<file path="config.mk">
export PLATFORM = asap7
export DESIGN_NAME = multicycle_control_unit_flat
export DESIGN_NICKNAME = d
export VERILOG_FILES = /design/src/rtl/multicycle_control_unit_if.sv /design/src/rtl/multicycle_control_unit.sv /design/src/flat_wrapper.sv
export SDC_FILE = /design/constraint.sdc
export NUM_CORES = 1
export LEC_CHECK = 0
export BUFFER_PORTS_ARGS = -buffer_cell BUFx2_ASAP7_75t_R
export CAP_MARGIN = 10
export CORE_ASPECT_RATIO = 1.75
export CORE_MARGIN = 1
export CORE_UTILIZATION = 54
export CORNER = WC
export CTS_CLUSTER_DIAMETER = 25
export DETAILED_ROUTE_END_ITERATION = 7
export PLACE_DENSITY = 0.89
export SLEW_MARGIN = 20
export SYNTH_ARGS = -nofsm -noshare
export SYNTH_HDL_FRONTEND = slang
export SYNTH_SLANG_ARGS = --single-unit
</file>
<file path="constraint.sdc">
# times in ps, capacitances in fF
create_clock -name clk -period 1630 [get_ports clk]
set_input_delay 244.5 -clock clk [delete_from_list [all_inputs] [get_ports clk]]
set_output_delay 244.5 -clock clk [all_outputs]
set_load 1 [all_outputs]
</file>
<file path="src/rtl/multicycle_control_unit_if.sv">
// Control bus between the multicycle control unit and the ARM-subset datapath.
// Carries the instruction fields and ALU flags that the datapath presents,
// the memory handshake, and every select/enable the controller drives back.
//   master : the control unit (drives the controls, samples the instruction and flags)
//   slave  : the datapath / memory side
interface multicycle_control_unit_if;
  // datapath -> controller
  logic [3:0] Cond;
  logic [1:0] Op;
  logic [5:0] Funct;
  logic [3:0] Rd;
  logic [3:0] ALUFlags;
  logic       MemReady;
  // controller -> datapath
  logic       PCSrc;
  logic       MemtoReg;
  logic       ALUSrc;
  logic       RegWrite;
  logic [3:0] ALUControl;
  logic [1:0] ImmSrc;
  logic [2:0] RegSrc;
  logic       PCWrite;
  logic       MemRead;
  logic       MemWrite;
  logic [3:0] Flags;
  logic [1:0] State;
  logic       Fault;

  modport master (
    input  Cond, Op, Funct, Rd, ALUFlags, MemReady,
    output PCSrc, MemtoReg, ALUSrc, RegWrite, ALUControl, ImmSrc, RegSrc,
           PCWrite, MemRead, MemWrite, Flags, State, Fault
  );

  modport slave (
    output Cond, Op, Funct, Rd, ALUFlags, MemReady,
    input  PCSrc, MemtoReg, ALUSrc, RegWrite, ALUControl, ImmSrc, RegSrc,
           PCWrite, MemRead, MemWrite, Flags, State, Fault
  );
endinterface

</file>
<file path="src/rtl/multicycle_control_unit.sv">
// Multicycle sequencing controller for the ARM-subset datapath.
// Decodes DP / branch / LDR-STR (immediate offset) instructions, evaluates the
// condition field against the stored NZCV flags and walks the datapath through
// FETCH -> EXEC (-> MEM) -> FETCH. A data-memory access that never completes
// within TIMEOUT MEM cycles parks the unit in FAULT until reset.
// Ports:
//   clk  - clock, rising edge
//   rst  - asynchronous reset, active low
//   bus  - control bus (master side): instruction fields, ALU flags and
//          MemReady in; datapath selects/enables, Flags, State, Fault out
module multicycle_control_unit #(
  parameter int TIMEOUT = 16
) (
  input logic clk,
  input logic rst,
  multicycle_control_unit_if.master bus
);

  localparam int CW = (TIMEOUT > 2) ? $clog2(TIMEOUT) : 1;

  localparam logic [1:0] FETCH = 2'b00;
  localparam logic [1:0] EXEC  = 2'b01;
  localparam logic [1:0] MEM   = 2'b10;
  localparam logic [1:0] FAULT = 2'b11;

  localparam logic [3:0] ALU_ADD  = 4'b0000;
  localparam logic [3:0] ALU_SUB  = 4'b0001;
  localparam logic [3:0] ALU_AND  = 4'b0010;
  localparam logic [3:0] ALU_ORR  = 4'b0011;
  localparam logic [3:0] ALU_EOR  = 4'b0100;
  localparam logic [3:0] ALU_MOVB = 4'b0101;

  logic [1:0]    state, state_n;
  logic [3:0]    flags;
  logic [CW-1:0] cnt;

  // ---------------------------------------------------------------- condition
  logic fn, fz, fc, fv;
  logic condex;
  assign {fn, fz, fc, fv} = flags;

  always_comb begin
    condex = 1'b0;
    case (bus.Cond)
      4'b0000: condex = fz;
      4'b0001: condex = ~fz;
      4'b0010: condex = fc;
      4'b0011: condex = ~fc;
      4'b0100: condex = fn;
      4'b0101: condex = ~fn;
      4'b0110: condex = fv;
      4'b0111: condex = ~fv;
      4'b1000: condex = fc & ~fz;
      4'b1001: condex = ~fc | fz;
      4'b1010: condex = (fn == fv);
      4'b1011: condex = (fn != fv);
      4'b1100: condex = ~fz & (fn == fv);
      4'b1101: condex = fz | (fn != fv);
      4'b1110: condex = 1'b1;
      default: condex = 1'b0;
    endcase
  end

  // ------------------------------------------------------------------ decode
  logic [3:0] cmd;
  logic       is_cmp, dp_ok, mem_ok, is_b, is_ldr;
  logic [3:0] dp_alu;
  logic [3:0] mem_alu;
  logic       taken;

  assign cmd    = bus.Funct[4:1];
  assign is_cmp = (cmd == 4'b1010);
  assign is_b   = (bus.Op == 2'b10);
  assign mem_ok = (bus.Op == 2'b01) & ~bus.Funct[5];
  assign is_ldr = bus.Funct[0];
  // U bit selects whether the offset is added or subtracted
  assign mem_alu = bus.Funct[3] ? ALU_ADD : ALU_SUB;

  always_comb begin
    dp_ok  = (bus.Op == 2'b00);
    dp_alu = ALU_ADD;
    case (cmd)
      4'b0000: dp_alu = ALU_AND;
      4'b0001: dp_alu = ALU_EOR;
      4'b0010: dp_alu = ALU_SUB;
      4'b0100: dp_alu = ALU_ADD;
      4'b1100: dp_alu = ALU_ORR;
      4'b1010: dp_alu = ALU_SUB;
      4'b1101: dp_alu = ALU_MOVB;
      default: dp_ok  = 1'b0;
    endcase
  end

  // Unsupported encodings fall through the same path as a failed condition.
  assign taken = condex & (dp_ok | is_b | mem_ok);

  // ----------------------------------------------------------------- outputs
  logic       pcsrc, memtoreg, alusrc, regwrite, pcwrite, memread, memwrite;
  logic [3:0] aluctl;
  logic [1:0] immsrc;
  logic [2:0] regsrc;
  logic       flag_we;

  always_comb begin
    state_n  = state;
    pcsrc    = 1'b0;
    memtoreg = 1'b0;
    alusrc   = 1'b0;
    regwrite = 1'b0;
    pcwrite  = 1'b0;
    memread  = 1'b0;
    memwrite = 1'b0;
    aluctl   = 4'b0000;
    immsrc   = 2'b00;
    regsrc   = 3'b000;
    flag_we  = 1'b0;
    case (state)
      FETCH: state_n = EXEC;
      EXEC: begin
        state_n = FETCH;
        if (!taken) begin
          pcwrite = 1'b1;
        end else if (dp_ok) begin
          alusrc   = bus.Funct[5];
          aluctl   = dp_alu;
          regwrite = ~is_cmp;
          pcwrite  = 1'b1;
          pcsrc    = ~is_cmp & (bus.Rd == 4'd15);
          flag_we  = bus.Funct[0] | is_cmp;
        end else if (is_b) begin
          immsrc  = 2'b10;
          alusrc  = 1'b1;
          regsrc  = 3'b001;
          aluctl  = ALU_ADD;
          pcsrc   = 1'b1;
          pcwrite = 1'b1;
        end else begin
          // address computation only; the access itself happens in MEM
          immsrc  = 2'b01;
          alusrc  = 1'b1;
          aluctl  = mem_alu;
          regsrc  = {~is_ldr, 2'b00};
          state_n = MEM;
        end
      end
      MEM: begin
        // instruction register is stable, so the address controls re-decode
        // to the same values they had in EXEC
        immsrc   = 2'b01;
        alusrc   = 1'b1;
        aluctl   = mem_alu;
        regsrc   = {~is_ldr, 2'b00};
        memread  = is_ldr;
        memwrite = ~is_ldr;
        if (bus.MemReady) begin
          pcwrite  = 1'b1;
          regwrite = is_ldr;
          memtoreg = is_ldr;
          pcsrc    = is_ldr & (bus.Rd == 4'd15);
          state_n  = FETCH;
        end else if (cnt == CW'(TIMEOUT - 1)) begin
          state_n = FAULT;
        end
      end
      default: state_n = FAULT;
    endcase
  end

  // ------------------------------------------------------------------- state
  always_ff @(posedge clk or negedge rst) begin
    if (!rst) begin
      state <= FETCH;
      flags <= 4'b0000;
      cnt   <= '0;
    end else begin
      state <= state_n;
      if (flag_we) flags <= bus.ALUFlags;
      if (state == EXEC)
        cnt <= '0;
      else if (state == MEM && !bus.MemReady)
        cnt <= cnt + CW'(1);
    end
  end

  assign bus.PCSrc      = pcsrc;
  assign bus.MemtoReg   = memtoreg;
  assign bus.ALUSrc     = alusrc;
  assign bus.RegWrite   = regwrite;
  assign bus.ALUControl = aluctl;
  assign bus.ImmSrc     = immsrc;
  assign bus.RegSrc     = regsrc;
  assign bus.PCWrite    = pcwrite;
  assign bus.MemRead    = memread;
  assign bus.MemWrite   = memwrite;
  assign bus.Flags      = flags;
  assign bus.State      = state;
  assign bus.Fault      = (state == FAULT);

endmodule
</file>
<file path="src/flat_wrapper.sv">
// flat-port wrapper written by rule: the top's interface ports become plain ports
module multicycle_control_unit_flat 
#(
  parameter int TIMEOUT = 16
)
  (clk, rst, bus_Cond, bus_Op, bus_Funct, bus_Rd, bus_ALUFlags, bus_MemReady, bus_PCSrc, bus_MemtoReg, bus_ALUSrc, bus_RegWrite, bus_ALUControl, bus_ImmSrc, bus_RegSrc, bus_PCWrite, bus_MemRead, bus_MemWrite, bus_Flags, bus_State, bus_Fault);
  multicycle_control_unit_if bus_i ();
  input logic clk;
  input logic rst;
  input wire logic [$bits(bus_i.Cond)-1:0] bus_Cond;
  input wire logic [$bits(bus_i.Op)-1:0] bus_Op;
  input wire logic [$bits(bus_i.Funct)-1:0] bus_Funct;
  input wire logic [$bits(bus_i.Rd)-1:0] bus_Rd;
  input wire logic [$bits(bus_i.ALUFlags)-1:0] bus_ALUFlags;
  input wire logic [$bits(bus_i.MemReady)-1:0] bus_MemReady;
  output wire logic [$bits(bus_i.PCSrc)-1:0] bus_PCSrc;
  output wire logic [$bits(bus_i.MemtoReg)-1:0] bus_MemtoReg;
  output wire logic [$bits(bus_i.ALUSrc)-1:0] bus_ALUSrc;
  output wire logic [$bits(bus_i.RegWrite)-1:0] bus_RegWrite;
  output wire logic [$bits(bus_i.ALUControl)-1:0] bus_ALUControl;
  output wire logic [$bits(bus_i.ImmSrc)-1:0] bus_ImmSrc;
  output wire logic [$bits(bus_i.RegSrc)-1:0] bus_RegSrc;
  output wire logic [$bits(bus_i.PCWrite)-1:0] bus_PCWrite;
  output wire logic [$bits(bus_i.MemRead)-1:0] bus_MemRead;
  output wire logic [$bits(bus_i.MemWrite)-1:0] bus_MemWrite;
  output wire logic [$bits(bus_i.Flags)-1:0] bus_Flags;
  output wire logic [$bits(bus_i.State)-1:0] bus_State;
  output wire logic [$bits(bus_i.Fault)-1:0] bus_Fault;
  assign bus_i.Cond = bus_Cond;
  assign bus_i.Op = bus_Op;
  assign bus_i.Funct = bus_Funct;
  assign bus_i.Rd = bus_Rd;
  assign bus_i.ALUFlags = bus_ALUFlags;
  assign bus_i.MemReady = bus_MemReady;
  assign bus_PCSrc = bus_i.PCSrc;
  assign bus_MemtoReg = bus_i.MemtoReg;
  assign bus_ALUSrc = bus_i.ALUSrc;
  assign bus_RegWrite = bus_i.RegWrite;
  assign bus_ALUControl = bus_i.ALUControl;
  assign bus_ImmSrc = bus_i.ImmSrc;
  assign bus_RegSrc = bus_i.RegSrc;
  assign bus_PCWrite = bus_i.PCWrite;
  assign bus_MemRead = bus_i.MemRead;
  assign bus_MemWrite = bus_i.MemWrite;
  assign bus_Flags = bus_i.Flags;
  assign bus_State = bus_i.State;
  assign bus_Fault = bus_i.Fault;
  multicycle_control_unit #(.TIMEOUT(TIMEOUT)) u_core (.clk(clk), .rst(rst), .bus(bus_i));
endmodule
</file>
==> metrics.md <==
| Metric | Value |
|---|---|
| CTS Buffer Depth | `2` |
| Fin cells | `approximately 230` |
| Most area-consuming cells after synthesis | `DFFASRHQNx1 (25%), OA21x2 (6.7%), AND2x2 (6.3%)` |
| # DRC | `0` |
| Max_slew headroom | `0.404` |
| Ys Warns | `1` |
| Max-Cap Viols | `0` |
| CP max stage cell | `AOI211x1` |
| Final period utilization | `0.564` |
| Initial Utilization | `0.573` |
| GPL Wtd Cong | `between 0.5 and 0.6` |
| Internal | `~0.0087 mW` |
| Router iterations before antenna repair | `3` |
| WP buf/inv | `2` |
| First-pass GRT wire length | `between 500 and 600 um` |
| Cell family with most CP delay | `compound AO/OA/AOI/OAI gates` |
| Sequential share of the synthesized area | `0.249` |
| GRT Total Usage | `0.0830` |
| Clk pwr share | `0.400` |
| Post-CTS setup buffers | `0` |
| RSZ-0062 raised after global routing | `no` |
| Largest area contributor in the netlist | `DFFASRHQNx1` |
| Total core area | `around 27 um^2` |
| Die area | `approximately 54 um^2` |
| Starting DRT DRC Count | `40` |
| Number of nets in the layout | `slightly above 200` |
| Rows | `25` |
| Via count | `around 1400` |
| Cell count after synthesis | `135` |
| Area growth syn-to-layout | `29.8%` |
| Vias in the first global route | `around 1400` |
| Worst Setup End Kind | `primary output` |
| Die Y | `about 9 um` |
| Syn Area/Cell | `0.113 um^2` |
| Endpoints failing hold | `0` |
| Cell Area, Placed | `19.4 um^2` |
| Critical path arrival | `around 680 ps` |
| Final Max Slew Viols | `0` |
| Psw | `~0.0038 mW` |
| Clock sink total | `10` |
| Final ANT Viol Nets | `0` |
| Critical Path, Cell by Cell | `BUFx2, AND2x2, AO21x1, XNOR2x1, AO32x1, AOI211x1, OR2x2, NOR2x2, BUFx2` |
| CTS resizes | `0` |
| CP peak stage delay | `a little over 90 ps` |
| Crit Path Class | `primary input to primary output` |
| Reg power frac | `0.335` |
| Worst skew pair latency | `between 50 and 60 ps` |
| Largest net degree at the start of global routing | `13` |
| Die width | `around 6 um` |
| Clk pin slew, worst setup/hold paths | `about 31 ps` |
| Layout cell share with drive strength beyond 1 | `0.425` |
| Clock Skew | `approximately 3.6 ps` |
| Leak | `242 nW` |
| Vias per inst | `about 5.9` |
| Number of buffers created by CTS | `3` |
| Cts hold-fix bufs | `0` |
| PortBufs | `43` |
| # setup viols final | `0` |
| # diodes | `0` |
| Critical Path RT | `around 1400 ps` |
| Outcome | `finished, final reports clean` |
| Switching share of power | `0.299` |
| Max H-tree Level | `1` |
| Startpoint Class | `primary input` |
| Post-synth top area share | `0.249` |
| Power Density | `approximately 640 nW/um^2` |
| Combinational share of power | `0.265` |
| Area of the mapped netlist | `15.2 um^2` |
| Synth Register Bits | `10` |
| Min Tclk post-route | `~900 ps` |
| Crit path top cell by count | `BUFx2` |
| WL final | `approximately 350 um` |
| Grt ovf | `0` |
| WL per Instance | `between 1.5 and 2 um` |
| Yosys cell types | `29` |
| CTS tree | `done` |
| Final HPWL DP | `about 300 um` |
| CP Max Fanout | `9` |
| Worst slew pin tran | `between 150 and 200 ps` |
| Maximum clock frequency | `roughly 1100 MHz` |
| VDD IR max | `approximately 0.38 mV` |
| Root buffer cell | `BUFx2` |
| Placed insts | `227` |
| Setup TNS | `0 ps` |
| Fin area | `between 15 and 20 um^2` |
| Ports | `46` |
| HP Class | `register to register` |
==> cell type report <==
| type | count | area, um^2 |
|---|---|---|
| clock buffer | 4 | 0.394 |
| fill | 157 | 6.84 |
| multi-input combinational | 91 | 9.55 |
| timing repair buffer | 43 | 3.13 |
| sequential | 10 | 3.79 |
| inverter | 21 | 0.919 |
| tie | 12 | 0.525 |
| tap | 50 | 1.46 |
==> synth_stat cells, drive strengths merged <==
cell type   n
OA211       1
OAI21       8
TIELO       1
OR5         2
AOI211      1
AND3        4
NAND2       5
BUF        11
OR3        10
INV        21
OA21       10
AO221       1
TIEHI       1
AO21        9
AOI21       3
OAI22       2
XOR2        1
DFFASRHQN  10
OR4         2
AND4        2
AO32        4
NOR2        7
OR2         4
XNOR2       4
AND2       11
==> metal layers <==
layer | vias up | routed length (um) | track usage
M3 | 100 | 194 | 0.196
M6 | 0 | 0 | 0
M5 | 0 | 23 | 0.0360
M4 | 31 | 36 | 0.0329
M7 | - | 0 | 0
M1 | 525 | - | -
M2 | 703 | 94 | 0.133
==> state kept, by name, summed over array words and instances (netlist names) <==
| name | cells |
|---|---|
| u_core.cnt | 4 |
| u_core.bus.Flags | 4 |
| u_core.bus.State | 2 |
==> power groups by stage <==
stage,logic [mW],registers (mW),clock network (mW)
finish,0.00337,0.00426,0.00509
global route,0.00351,0.00425,0.00529
CTS,0.00334,0.00426,0.00503
detailed placement,0.00332,0.00437,0
global placement,0.00324,0.00437,0
floorplan,0.00207,0.00437,0
==> worst reg2reg max path, stage delays in order (launching register included) <==
cell and delay [ps]:
DFFASRHQNx1 116, XNOR2x1 54, AND3x1 45, OA21x2 37, XOR2x1 34, AOI211x1 94, OR3x1 90, NAND2x1 27
==> through the flow <==
stage	total power [mW]	hold WS, ps	setup WS (ps)	util
CTS	0.0126	111	710	0.743
finish	0.0127	111	710	0.743
floorplan	0.00644	106	769	-
detailed placement	0.00769	113	717	0.728
global route	0.0131	115	693	0.743
global placement	0.00761	111	722	0.728
==> worst paths after layout <==
path                                                  from                               to  slack, ps  cells after the start
min reg2reg                      u_core.cnt[3]$_DFFE_PN0P_        u_core.cnt[3]$_DFFE_PN0P_        111                      1
max                                            bus_Cond[1]                bus_ALUControl[2]        710                      9
max reg2reg                u_core.bus.Flags[3]$_DFFE_PN0P_  u_core.bus.State[1]$_DFFE_PN0P_       1103                      7
min                              u_core.cnt[3]$_DFFE_PN0P_        u_core.cnt[3]$_DFFE_PN0P_        111                      1
max in group asynchronous                              rst  u_core.bus.Flags[2]$_DFFE_PN0P_       1424                      1
min in group asynchronous                              rst        u_core.cnt[2]$_DFFE_PN0P_        183                      1
==> placed cells by master (no fill, tap or decap), types with 2 or more instances in the layout <==
cell         netlist  routed
OAI21x1            8       8
AND4x1             2       2
OR3x1             10      10
AOI21x1            3       3
AO21x1             9       9
INVx1             21      21
AND3x1             4       4
OAI22x1            2       2
TIEHIx1            1      10
NOR2x1             4       4
OA21x2            10      10
DFFASRHQNx1       10      10
NAND2x1            5       5
XNOR2x1            3       3
OR5x1              2       2
TIELOx1            1       2
OR4x1              2       2
NOR2x2             3       3
AND2x2            11      11
AO32x1             4       4
OR2x2              4       4
BUFx2              9      46
==> logic make-up after synthesis <==
| group | share of synthesized area |
|---|---|
| xor+xnor | 0.0565 |
| other cells | 0.00574 |
| buf+inv | 0.119 |
| simple gates | 0.289 |
| flops | 0.249 |
| compound gates | 0.281 |
Note: power is estimated with default switching activity, not from simulation.
